### config.mk
export PLATFORM = ihp-sg13g2
export DESIGN_NAME = branch_ctrl
export DESIGN_NICKNAME = d
export VERILOG_FILES = /design/src/rtl/branch_ctrl.sv
export SDC_FILE = /design/constraint.sdc
export NUM_CORES = 1
export LEC_CHECK = 0
export BUFFER_PORTS_ARGS = -buffer_cell sg13g2_buf_2
export CAP_MARGIN = 20
export CORE_MARGIN = 25
export CORE_UTILIZATION = 40
export DETAILED_ROUTE_END_ITERATION = 7
export GPL_ROUTABILITY_DRIVEN = 0
export HOLD_SLACK_MARGIN = 0.1
export MAX_ROUTING_LAYER = Metal4
export PLACE_DENSITY = 0.62
export SLEW_MARGIN = 15
export SYNTH_ARGS = -nofsm -noshare
export SYNTH_HDL_FRONTEND = slang
export SYNTH_SLANG_ARGS = --single-unit
### constraint.sdc
create_clock -name clk -period 1.9 [get_ports clk]
set_input_delay 0.19 -clock clk [delete_from_list [all_inputs] [get_ports clk]]
set_output_delay 0.19 -clock clk [all_outputs]
set_load 0.005 [all_outputs]
### src/rtl/branch_ctrl.sv
// Branch-resolution controller for the ID stage: holds a branch until its operands are
// forwardable, evaluates the condition, and issues a registered one-cycle PC redirect.
module branch_ctrl #(
   parameter int MAX_WAIT = 15,
   parameter int CNT_W    = 32
) (
   input  logic             clk,
   input  logic             reset,
   input  logic             br_valid,
   input  logic [2:0]       br_type,
   input  logic [31:0]      br_target,
   input  logic             rs_busy,
   input  logic             rt_busy,
   input  logic             flush,
   input  logic             cmp_eq,
   input  logic             cmp_gtz,
   input  logic             cmp_ltz,
   input  logic             cmp_eqz,
   output logic             stall,
   output logic             redirect,
   output logic [31:0]      redirect_pc,
   output logic             hang,
   output logic [CNT_W-1:0] br_count,
   output logic [CNT_W-1:0] taken_count,
   output logic [CNT_W-1:0] stall_count
);

   typedef enum logic [1:0] {
      IDLE     = 2'd0,
      WAIT     = 2'd1,
      RESOLVED = 2'd2
   } state_t;

   localparam logic [2:0] BT_BEQ  = 3'b000;
   localparam logic [2:0] BT_BNE  = 3'b001;
   localparam logic [2:0] BT_BLEZ = 3'b010;
   localparam logic [2:0] BT_BGTZ = 3'b011;
   localparam logic [2:0] BT_BLTZ = 3'b100;
   localparam logic [2:0] BT_BGEZ = 3'b101;

   localparam logic [7:0] LP_MAX_WAIT = 8'(MAX_WAIT);

   state_t            r_state;
   state_t            w_next_state;
   logic [7:0]        r_wait_cnt;
   logic [7:0]        w_wait_nxt;
   logic              r_redirect;
   logic [31:0]       r_redirect_pc;
   logic              r_hang;
   logic [CNT_W-1:0]  r_br_count;
   logic [CNT_W-1:0]  r_taken_count;
   logic [CNT_W-1:0]  r_stall_count;

   logic              w_need_rt;
   logic              w_busy;
   logic              w_stall;
   logic              w_resolve;
   logic              w_take;

   assign w_need_rt = (br_type == BT_BEQ) | (br_type == BT_BNE);
   assign w_busy    = rs_busy | (w_need_rt & rt_busy);
   assign w_stall   = br_valid & w_busy & ~flush;
   assign w_resolve = br_valid & ~w_busy & ~flush;

   always_comb begin
      w_take = 1'b0;
      case (br_type)
         BT_BEQ:  w_take = cmp_eq;
         BT_BNE:  w_take = ~cmp_eq;
         BT_BLEZ: w_take = cmp_ltz | cmp_eqz;
         BT_BGTZ: w_take = cmp_gtz;
         BT_BLTZ: w_take = cmp_ltz;
         BT_BGEZ: w_take = cmp_gtz | cmp_eqz;
         default: w_take = 1'b0;
      endcase
   end

   // RESOLVED accepts a new branch exactly like IDLE, so only WAIT differs (in wait counting).
   always_comb begin
      w_next_state = IDLE;
      case (r_state)
         IDLE, RESOLVED, WAIT: begin
            if (flush)          w_next_state = IDLE;
            else if (w_resolve) w_next_state = RESOLVED;
            else if (w_stall)   w_next_state = WAIT;
            else                w_next_state = IDLE;
         end
         default: w_next_state = IDLE;
      endcase
   end

   always_comb begin
      w_wait_nxt = 8'd0;
      if (w_stall) begin
         if (r_state == WAIT)
            w_wait_nxt = (r_wait_cnt == 8'hFF) ? 8'hFF : r_wait_cnt + 8'd1;
         else
            w_wait_nxt = 8'd1;
      end
   end

   always_ff @(posedge clk) begin
      if (reset) begin
         r_state    <= IDLE;
         r_wait_cnt <= 8'd0;
         r_hang     <= 1'b0;
      end else begin
         r_state    <= w_next_state;
         r_wait_cnt <= w_wait_nxt;
         if (w_stall && (w_wait_nxt >= LP_MAX_WAIT))
            r_hang <= 1'b1;
      end
   end

   // The target only loads on a taken resolve so redirect_pc stays put while redirect is low.
   always_ff @(posedge clk) begin
      if (reset) begin
         r_redirect    <= 1'b0;
         r_redirect_pc <= 32'd0;
      end else begin
         r_redirect <= w_resolve & w_take;
         if (w_resolve && w_take)
            r_redirect_pc <= br_target;
      end
   end

   always_ff @(posedge clk) begin
      if (reset) begin
         r_br_count    <= '0;
         r_taken_count <= '0;
         r_stall_count <= '0;
      end else begin
         if (w_resolve)
            r_br_count <= r_br_count + CNT_W'(1);
         if (w_resolve && w_take)
            r_taken_count <= r_taken_count + CNT_W'(1);
         if (w_stall)
            r_stall_count <= r_stall_count + CNT_W'(1);
      end
   end

   assign stall       = w_stall;
   assign redirect    = r_redirect;
   assign redirect_pc = r_redirect_pc;
   assign hang        = r_hang;
   assign br_count    = r_br_count;
   assign taken_count = r_taken_count;
   assign stall_count = r_stall_count;

endmodule

-- Word level (Yosys, flattened, before mapping)
Index checks and enable logic that the tools add are counted.
- register bits after elaboration: 140
- logic and storage cells: 49
- input port bits: 45
- output and inout bits: 131
- bitwise operators: 14
- reduce and logical (&&, ||, !) cells: 7
- multiplexer cells: 6
- magnitude comparators: 1
- equal/unequal tests: 8
- add/sub/neg operators: 4
- operator list (cell ; number):
    $add 32x1->32 const B ; 3
    $mux 8 ; 3
    $add 8x1->8 const B ; 1
    $eq 8x8->1 const B ; 1
    $ge 8x4->1 const B ; 1
    $and 1x1->1 ; 6
    $eq 3x2->1 const B ; 2
    $eq 3x3->1 const B ; 2
    $pmux 1 s6 ; 1
    $reduce_or 3->1 ; 2
    $not 1->1 ; 4
    $or 1x1->1 ; 4
    $reduce_or 4->1 ; 1
    $eq 3x1->1 const B ; 1
    $logic_not 3->1 ; 1
    $eq 2x1->1 const B ; 1
    $eq 2x2->1 const B ; 1
    $logic_and 1x1->1 ; 2
    $logic_not 2->1 ; 1
    $mux 2 ; 1
    $mux 1 ; 1

-- Logic depth before layout (Yosys ltp)
Gate-level depths: netlist of run 1.
- word-level depth: 9
- mapped depth: 8
- mapped depth without buffers: 5

-- Least setup slack after synthesis of run 1
Ideal clock, no wire load.
- path type: register -> register
- from: register r_taken_count[2] (netlist: taken_count[2])
- to: register r_taken_count[30] (netlist: taken_count[30])
- required time: 1.778 ns
- setup time: 0.122 ns
- stages on the path, launching flop included: 8
- setup slack: 0.466 ns
- arrival time: 1.312 ns
- path buffers: 2
- path through: dfrbpq_1 > nand4_1 > nor4_2 > nand4_1 > buf_4 > buf_16 > nor3_2 > mux2_1
- word-level cells in the longest chain between the ends: 1
- ends and longest elaborated chain (element ; line ; RTL):
    from (decl) ; 51 ; logic [CNT_W-1:0] r_taken_count;
    from (signal assigned) ; 136 ; r_taken_count <= r_taken_count + CNT_W'(1);
    $add 32x1->32 ; 136 ;
Every way passes these cells.
A chain may end at the register's enable or synchronous reset.

-- Worst setup path after layout of run 1
- from: register r_taken_count[1] (netlist: taken_count[1])
- to: register r_taken_count[26] (netlist: taken_count[26])
Same word-level chain as after synthesis.

==> results of run 1 <==
[worst min-delay path: stages]
cell and delay [ns]:
buf_2 0.13, buf_1 0.10, nor2_1 0.03
[final cells by class]
type | instances | area [sq um]
clock inverter | 12 | 65.3
tie | 140 | 1020
fill | 1858 | 14900
sequential | 140 | 6860
timing repair buffer | 302 | 2870
inverter | 28 | 152
multi-input combinational | 589 | 6070
clock buffer | 49 | 1500
[logic make-up after synthesis]
family | synth area share
muxes | 0.0741
buffers and inverters | 0.0564
DFF | 0.500
and+or+nand+nor | 0.262
AOI/OAI and AO/OA | 0.0842
other | 0.000529
xor gates and xnor gates | 0.0222
[report_power, final]
group | internal (mW) | switching [mW]
clock network | 2.51 | 1.07
registers | 4.02 | 0.00999
logic | 0.125 | 0.189
[flip-flops by register name (all words and copies together) (netlist names)]
signal	count
br_count	32
taken_count	32
r_state	2
redirect	1
hang	1
r_wait_cnt	8
redirect_pc	32
stall_count	32
[routing by layer]
| metal | vias to the layer above | routed length (um) | track usage |
|---|---|---|---|
| Metal2 | 2930 | 15400 | 0.169 |
| Metal1 | 3703 | - | - |
| Metal3 | 71 | 14800 | 0.129 |
| Metal4 | 0 | 333 | 0 |
| Metal5 | - | 0 | - |
[Yosys cell counts, drive strengths merged]
master  count  share of area
and3        6         0.0056
nand3b      5         0.0046
or2         4         0.0028
nand2      28          0.015
a21o        3         0.0028
tiehi       1        0.00053
dfrbpq    140           0.50
nand2b      2         0.0013
buf        65          0.045
a21oi      65          0.043
nor4       14          0.012
mux2       56          0.074
o21ai      58          0.038
and4        7         0.0075
inv        28          0.011
and2       12         0.0079
nor2       91          0.048
xnor2      15          0.016
nor2b      55          0.036
xor2        6         0.0064
nor3       48          0.037
or3        14          0.013
nand3      62          0.041
or4         2         0.0021
nand4      36          0.029
[final timing paths]
kind,from,cells past startpoint,slack (ns),endpoint
max,taken_count[1],7,0.33,taken_count[26]
min,reset,3,0.13,br_count[0]
max reg2reg,taken_count[1],7,0.33,taken_count[26]
min reg2reg,hang,2,0.29,hang
[through the flow]
stage / hold slack, ns / instances / instance area, sq um
2_1_floorplan: 0.278 / 962 / 14700
3_3_place_gp: 0.284 / 1162 / 16400
3_5_place_dp: 0.288 / 1163 / 16400
4_1_cts: 0.127 / 1260 / 18500
5_1_grt: 0.133 / 1260 / 18500
6_report: 0.126 / 1260 / 18500
[what timing repair did]
item	in CTS	in global routing
setup endpoints to repair	0	0
hold buffers	36	0
hold endpoints to repair	34	0
==> reports/results.txt, run 1 <==
n_diodes: 0
final net count: 1295
Setup Slack @ Placement: 0.165 ns
worst IR drop on VDD: 6.56 mV
clock slew seen by the registers of the worst setup and hold paths: 0.03 ns
antenna viol nets, final: 0
vias in the first global route: 7003
Final Hold Viols: 0
Root Buffer: buf_8
TritonCTS Sinks: 140
final setup fails: 0
clk buf depth: 3
Worst path max stage delay: 0.24 ns
full die area: 55300 sq um
crit path DAT: 1.82 ns
chip height: 235 um
minimum clock period: 1.57 ns
crit path max fanout: 8
largest net degree at the start of global routing: 17
routed wire length: 30600 um
max cap viols: 0
WP buf/inv: 2
Slew Viols, Final: 0
actual slew at the worst max-slew pin: 0.424 ns
worst setup margin: 0.331 ns
vias per cell: 5.32
post-route DRC violation count: 0
routed vias: 6704
CP Launch Type: flip-flop
Setup Skew: 0.00544 ns
total of flip-flops plus latches after synthesis: 140
commonest non-fill, non-tap cell in the layout: buf_2
power density cells: 428 nW/um^2
first-pass iteration count of the detailed router: 4
Crit. End Element: flip-flop
fin crit share: 0.826
outcome: complete, but fails checks
maximum clock frequency: 637 MHz
cts bufs inserted: 49
area delta synth->final: 35.2%
max-fanout violation count: 1
slew margin rel.: 0.831
Buffers on Ports: 175
drt initial violations: 271
wire length per cell: 24.3 um
setup tns final: 0 ns
share of cells above drive strength 1: 0.195
Ports: 176
Total Power: 7.92 mW
synthesized area: 13700 sq um
Core Util, Final: 0.554
initial antenna violation count: 0
CP Data Required Time: 2.15 ns
All-Layer GR Usage: 0.102
clock latency on the worst-skew pair: 0.37 ns
Die X: 235 um
htree depth: 5
post_cts resized: 0
leak pwr: 1040 nW
syn avg cell area: 16.7 sq um
row count: 48
sequential element share of the synthesized area: 0.500
Gate Count Post-Synth: 823
total core area: 33400 sq um
Tap Cells: 0
first-pass GRT wire length: 47000 um
Syn. warnings: 1
violated checks: fanout limit
CTS tree: built
commonest non-fill, non-tap cells in the layout: buf_2 (184), dfrbpq_1 (140), tiehi (140)
crit path max-delay cell type: dfrbpq_1
crit-path cells: nand4_1 -> nor4_2 -> nand4_1 -> buf_2 -> buf_2 -> nor3_1 -> mux2_1
DPL Wire Length: 23600 um
Worst path top cell family by delay: simple AND/OR/NAND/NOR gates
Setup Buffers After CTS: 0
Hold WC Path Type: primary input to flip-flop
grt ovf: 0
Synth cell types: 33
Initial Util: 0.410
kind of critical path: flip-flop to flip-flop
RSZ-0062 raised after global routing: no
Power figures use the tool's default switching activity.
==> run 2: changes to the inputs <==
--- a/config.mk
+++ b/config.mk
@@ -5,6 +5,7 @@
 export SDC_FILE = /design/constraint.sdc
 export NUM_CORES = 1
 export LEC_CHECK = 0
+export ABC_AREA = 1
 export BUFFER_PORTS_ARGS = -buffer_cell sg13g2_buf_2
 export CAP_MARGIN = 20
 export CORE_MARGIN = 25
@@ -13,7 +14,7 @@
 export GPL_ROUTABILITY_DRIVEN = 0
 export HOLD_SLACK_MARGIN = 0.1
 export MAX_ROUTING_LAYER = Metal4
-export PLACE_DENSITY = 0.62
+export PLACE_DENSITY = 0.63
 export SLEW_MARGIN = 15
 export SYNTH_ARGS = -nofsm -noshare
 export SYNTH_HDL_FRONTEND = slang
==> constraint.sdc (replaced) <==
create_clock -name clk -period 1.6 [get_ports clk]
set_input_delay 0.16 -clock clk [delete_from_list [all_inputs] [get_ports clk]]
set_output_delay 0.16 -clock clk [all_outputs]
set_load 0.005 [all_outputs]
==> reports/results.txt, run 2 <==
outcome: complete, but fails checks
violated checks: fanout limit, setup timing
Setup Skew: 0.00812 ns (+0.00267 ns)
Sequential Power Share: 0.513 (+0.005)
final net count: 1429 (+10%)
antenna viol nets, final: 0 (unchanged)
top cell type's share of synthesized area: 0.576 (+0.0758)
maximum clock frequency: 490 MHz (-23%)
DPL Wire Length: 21600 um (-8.3%)
Syn. warnings: 1 (unchanged)
complex-gate fraction of the synthesized area: 0.0692 (-0.0150)
Initial Util: 0.407 (-0.00261)
Logic pwr share: 0.032 (-0.008)
Core Util, Final: 0.655 (+0.101)
Crit. End Element: flip-flop
initial antenna violation count: 0 (unchanged)
vias per cell: 4.85 (-8.9%)
Clk network pwr share: 0.455 (+0.003)
Root Buffer: buf_8
Ports: 176 (unchanged)
switching portion of total power: 0.154 (-0.00558)
Int Pwr: 7.92 mW (+19%)
clk buf depth: 3 (unchanged)
post-route DRC violation count: 0 (unchanged)
Synth cell types: 29 (-12%)
share of cells above drive strength 1: 0.305 (+0.110)
n_diodes: 0 (unchanged)
Final Hold Viols: 0 (unchanged)
slew margin rel.: 0.900 (+0.0692)
max-fanout violation count: 1 (unchanged)
XOR/XNOR Fraction of Synth Area: 0.0110 (-0.0113)
first-pass GRT wire length: 46900 um (-0.15%)
Slew Viols, Final: 0 (unchanged)
worst setup margin: -0.442 ns (-0.773 ns)
largest cells by area after synthesis: dfrbpq_1 (58%), nor3_1 (7.7%), nor2_1 (7.1%)
area delta synth->final: 60.8%
Psw: 1.45 mW (+14%)
design area: 19100 sq um (+3.3%)
Multi-input gate area: 4630 sq um (-24%)
Cell Area, Placed: 15700 sq um (-4.3%)
Gate Count Post-Synth: 762 (-7.4%)
CTS tree: built
worst IR drop on VDD: 10.4 mV (+58%)
first-pass iteration count of the detailed router: 4 (unchanged)
routed vias: 6762 (+0.87%)
largest net degree at the start of global routing: 17 (unchanged)
wire length per cell: 21.8 um (-10%)
htree depth: 5 (unchanged)
total core area: 29200 sq um (-13%)
minimum clock period: 2.04 ns (+0.473 ns)
synthesized area: 11900 sq um (-13%)
power density cells: 490 nW/um^2 (+14%)
TritonCTS Sinks: 140 (unchanged)
Tap Cells: 0 (unchanged)
cts bufs inserted: 49 (unchanged)
WHS: 0.261 ns (+0.134 ns)
Cell Count, Final, Fillers Out: 1395 (+11%)
syn avg cell area: 15.6 sq um (-6.2%)
most common cell in the netlist: dfrbpq_1
simple-gate share of the synthesized area: 0.267 (+0.00468)
CP Data Required Time: 1.84 ns (-0.31 ns)
mux cell area share after synthesis: 0 (-0.0741)
# fillers: 1478 (-20%)
chip height: 223 um (-5.4%)
post-synth top area cell: dfrbpq_1
vias in the first global route: 7121 (+1.7%)
Setup Slack @ Placement: -0.420 ns (-0.585 ns)
full die area: 49500 sq um (-10%)
Hold WC Path Type: primary input to flip-flop
kind of critical path: flip-flop to flip-flop
commonest non-fill, non-tap cells in the layout: buf_1 (214), buf_2 (194), tiehi (140)
final setup fails: 35 (+35)
sequential element share of the synthesized area: 0.576 (+0.0758)
Die X: 223 um (-5.4%)
placed instance count: 1217 (+4.6%)
RSZ-0062 raised after global routing: yes
Synth top cells by count: dfrbpq_1 (140), inv_1 (130), nor2_1 (116)
clock latency on the worst-skew pair: 0.37 ns (about the same)
CP Launch Type: flip-flop
Reg area: 6890 sq um (+0.45%)
clock slew seen by the registers of the worst setup and hold paths: 0.02 ns (about the same)
total of flip-flops plus latches after synthesis: 140 (unchanged)
All-Layer GR Usage: 0.115 (+0.0129)
fin crit share: 1.28 (+0.450)
commonest non-fill, non-tap cell in the layout: buf_1
actual slew at the worst max-slew pin: 0.250 ns (-0.173 ns)
main combinational cell family by area after synthesis: simple AND/OR/NAND/NOR gates
row count: 45 (-6.3%)
Buffers on Ports: 175 (unchanged)
grt ovf: 0 (unchanged)
routed wire length: 30500 um (-0.31%)
max cap viols: 0 (unchanged)
crit path max fanout: 6 (-2)
crit path DAT: 2.29 ns (+0.47 ns)
drt initial violations: 222 (-18%)
Top FF cell, synth: dfrbpq_1
leak pwr: 765 nW (-26%)
[run 2: routing by layer]
| layer | share of wire | track usage | wire length, um | up-vias |
|---|---|---|---|---|
| Metal2 | 0.55 | 0.211 | 16700 | 2978 |
| Metal1 | - | - | - | 3692 |
| Metal4 | 0.024 | 0.00278 | 743 | 0 |
| Metal5 | 0 | - | 0 | - |
| Metal3 | 0.43 | 0.127 | 13100 | 92 |
[run 2: final timing paths]
check             startpoint              end  slack (ns)  cells past startpoint
max reg2reg  taken_count[10]  taken_count[30]       -0.44                     18
min                  rt_busy       r_state[0]        0.26                      7
max          taken_count[10]  taken_count[30]       -0.44                     18
min reg2reg   redirect_pc[5]   redirect_pc[5]        0.29                      2
[run 2: critical path: stages (launching register included)]
cell	delay, ns
dfrbpq_2	0.18
nand2_2	0.05
nor3_2	0.10
nand3_1	0.12
buf_1	0.10
nor4_2	0.11
nand3_1	0.14
nor3_2	0.12
nand4_1	0.14
nor3_2	0.12
nand2_2	0.07
inv_2	0.05
nand3_1	0.12
nor4_2	0.15
buf_2	0.14
nand2_1	0.05
nand2_1	0.04
nand2_1	0.05
nor2_1	0.04
[run 2: power by group through the flow]
stage | Clock (mW) | Sequential, mW | Combinational, mW
6_report | 4.27 | 4.80 | 0.302
5_1_grt | 4.52 | 4.80 | 0.335
4_1_cts | 4.33 | 4.80 | 0.277
3_5_place_dp | 0 | 4.84 | 0.224
3_3_place_gp | 0 | 4.84 | 0.223
2_1_floorplan | 0 | 4.84 | 0.111
[run 2: cell type report]
type	count	share of cell area
timing repair buffer	457	0.222
inverter	131	0.0409
clock inverter	12	0.00341
clock buffer	50	0.0789
multi-input combinational	465	0.242
tie	140	0.0531
sequential	140	0.360
[run 2: logic make-up after synthesis]
logic type	Yosys count
and+or+nand+nor	366
buffers and inverters	156
DFF	140
AOI/OAI and AO/OA	90
xor gates and xnor gates	9
other	1
[run 2: through the flow]
| step | TNS [ns] | total power [mW] |
|---|---|---|
| 6_report | -7.83 | 9.37 |
| 4_1_cts | -4.95 | 9.41 |
| 5_1_grt | -14.35 | 9.66 |
| 3_5_place_dp | -13.38 | 5.06 |
| 2_1_floorplan | -4.66 | 4.95 |
| 3_3_place_gp | -12.41 | 5.06 |
[run 2: what timing repair did]
item,in CTS,in global routing
endpoints found under the hold margin,37,0
hold buffers,34,0
endpoints found under the setup margin,33,67
setup buffers,116,39
resized for setup,48,107
pin swaps,24,47
==> run 3: changes to the inputs <==
--- a/config.mk
+++ b/config.mk
@@ -8,6 +8,7 @@
 export ABC_AREA = 1
 export BUFFER_PORTS_ARGS = -buffer_cell sg13g2_buf_2
 export CAP_MARGIN = 20
+export CORE_ASPECT_RATIO = 1.75
 export CORE_MARGIN = 25
 export CORE_UTILIZATION = 40
 export DETAILED_ROUTE_END_ITERATION = 7
==> constraint.sdc (replaced) <==
create_clock -name clk -period 1.6 [get_ports clk]
set_input_delay 0 -clock clk [delete_from_list [all_inputs] [get_ports clk]]
set_output_delay 0 -clock clk [all_outputs]
set_load 0.005 [all_outputs]
==> reports/results.txt, run 3 (synthesis results as in run 2) <==
largest net degree at the start of global routing: 17 (unchanged)
minimum clock period: 2.01 ns (-0.0355 ns)
clock latency on the worst-skew pair: 0.37 ns (about the same)
worst setup margin: -0.407 ns (+0.0355 ns)
crit path max fanout: 2 (-4)
drt initial violations: 302 (+36%)
actual slew at the worst max-slew pin: 0.234 ns (-0.0167 ns)
CTS tree: built
Hold WC Path Type: primary input to flip-flop
Buffers on Ports: 175 (unchanged)
Slew Viols, Final: 0 (unchanged)
grt ovf: 0 (unchanged)
routed vias: 6771 (+0.13%)
Ports: 176 (unchanged)
cts bufs inserted: 49 (unchanged)
row count: 59 (+31%)
outcome: complete, but fails checks
uppermost routed layer: Metal4
setup tns final: -6.54 ns (+1.29 ns)
Crit. End Element: output port
n_diodes: 0 (unchanged)
first-pass GRT wire length: 46800 um (-0.15%)
first-pass iteration count of the detailed router: 4 (unchanged)
max-fanout violation count: 1 (unchanged)
htree depth: 5 (unchanged)
clock slew seen by the registers of the worst setup and hold paths: 0.03 ns (about the same)
initial antenna violation count: 0 (unchanged)
routed wire length: 30800 um (+0.99%)
Final Hold Viols: 0 (unchanged)
wire length per cell: 21.8 um (-0.15%)
maximum clock frequency: 498 MHz (+1.8%)
power density cells: 492 nW/um^2 (+0.55%)
Multi-input gate area: 4560 sq um (-1.5%)
antenna viol nets, final: 0 (unchanged)
DPL Wire Length: 22200 um (+3.0%)
slew margin rel.: 0.907 (+0.00667)
WL Metal3: 12300 um (-6.0%)
Reg area: 6890 sq um (about the same)
All-Layer GR Usage: 0.113 (-0.00202)
total core area: 28900 sq um (-1.1%)
Setup Skew: 0.00885 ns (+0.000736 ns)
Tap Cells: 0 (unchanged)
full die area: 50200 sq um (+1.4%)
fin crit share: 1.25 (-0.0222)
max cap viols: 0 (unchanged)
Setup Slack @ Placement: -0.282 ns (+0.139 ns)
worst IR drop on VDD: 7.10 mV (-32%)
RSZ-0062 raised after global routing: yes
final setup fails: 40 (+14%)
TritonCTS Sinks: 140 (unchanged)
final net count: 1444 (+1.0%)
vias per cell: 4.80 (-1.0%)
Die X: 180 um (-19%)
commonest non-fill, non-tap cells in the layout: buf_1 (226), buf_2 (201), tiehi (140)
vias in the first global route: 6860 (-3.7%)
CP Launch Type: flip-flop
routed length on Metal4: 811 um (+9.2%)
violated checks: fanout limit, setup timing
Root Buffer: buf_8
WHS: 0.143 ns (-0.118 ns)
Initial Util: 0.412 (+0.00460)
wl on Metal2: 17700 um (+6.1%)
area delta synth->final: 60.4%
leak pwr: 732 nW (-4.2%)
chip height: 278 um (+25%)
clk buf depth: 3 (unchanged)
placed instance count: 1225 (+0.66%)
CP Data Required Time: 1.60 ns (-0.24 ns)
commonest non-fill, non-tap cell in the layout: buf_1
share of cells above drive strength 1: 0.291 (-0.0141)
Core Util, Final: 0.661 (+0.00589)
kind of critical path: flip-flop to output port
crit path DAT: 2.01 ns (-0.28 ns)
post-route DRC violation count: 0 (unchanged)
Cell Count, Final, Fillers Out: 1411 (+1.1%)
# fillers: 1496 (+1.2%)
-- run 3: final timing paths --
check | startpoint | endpoint | slack, ns | cells past startpoint
max | taken_count[10] | taken_count[10] | -0.41 | 20
min | rt_busy | stall_count[6] | 0.14 | 8
max reg2reg | taken_count[10] | taken_count[20] | -0.29 | 22
min reg2reg | stall_count[31] | stall_count[31] | 0.28 | 1
-- run 3: power by group --
part | internal (mW) | switching, mW | total, mW
combinational | 0.132 | 0.160 | 0.292
clock | 3.00 | 1.31 | 4.31
sequential | 4.79 | 0.0114 | 4.80
-- run 3: repair_timing --
item	in CTS	in global routing
hold buffers	37	0
pin swaps	24	37
resized for setup	46	86
setup buffers	100	45
endpoints found under the setup margin	33	60
endpoints found under the hold margin	61	0
-- run 3: area by class of cell --
| class | count | share of cell area |
|---|---|---|
| flip-flops and latches | 140 | 0.361 |
| multi-input cells | 465 | 0.239 |
| repair buffers | 472 | 0.224 |
| clock buffers | 51 | 0.0795 |
| tie cells | 140 | 0.0532 |
| inverters | 131 | 0.0407 |
| clock inverters | 12 | 0.00342 |
-- run 3: stage by stage --
step                      power, mW  instance area (sq um)
final                          9.40                  19100
after global routing           9.67                  19100
after CTS                      9.44                  18800
after detailed placement       5.07                  15700
after global placement         5.06                  15700
after floorplan                4.95                  13000
-- run 3: routing by layer --
layer	GRT usage	up-vias
Metal2	0.220	2957
Metal4	0.00347	0
Metal1	-	3727
Metal3	0.114	87
Metal5	-	-
-- run 3: critical path: stages (launching register included) --
cell      delay [ns]
dfrbpq_2        0.19
buf_1           0.06
buf_1           0.06
buf_1           0.08
buf_1           0.08
buf_1           0.09
buf_1           0.08
buf_1           0.07
buf_1           0.07
buf_1           0.06
buf_1           0.06
buf_1           0.06
buf_1           0.07
buf_1           0.08
buf_1           0.08
buf_1           0.07
buf_1           0.07
buf_1           0.07
buf_1           0.07
buf_2           0.08
buf_2           0.09
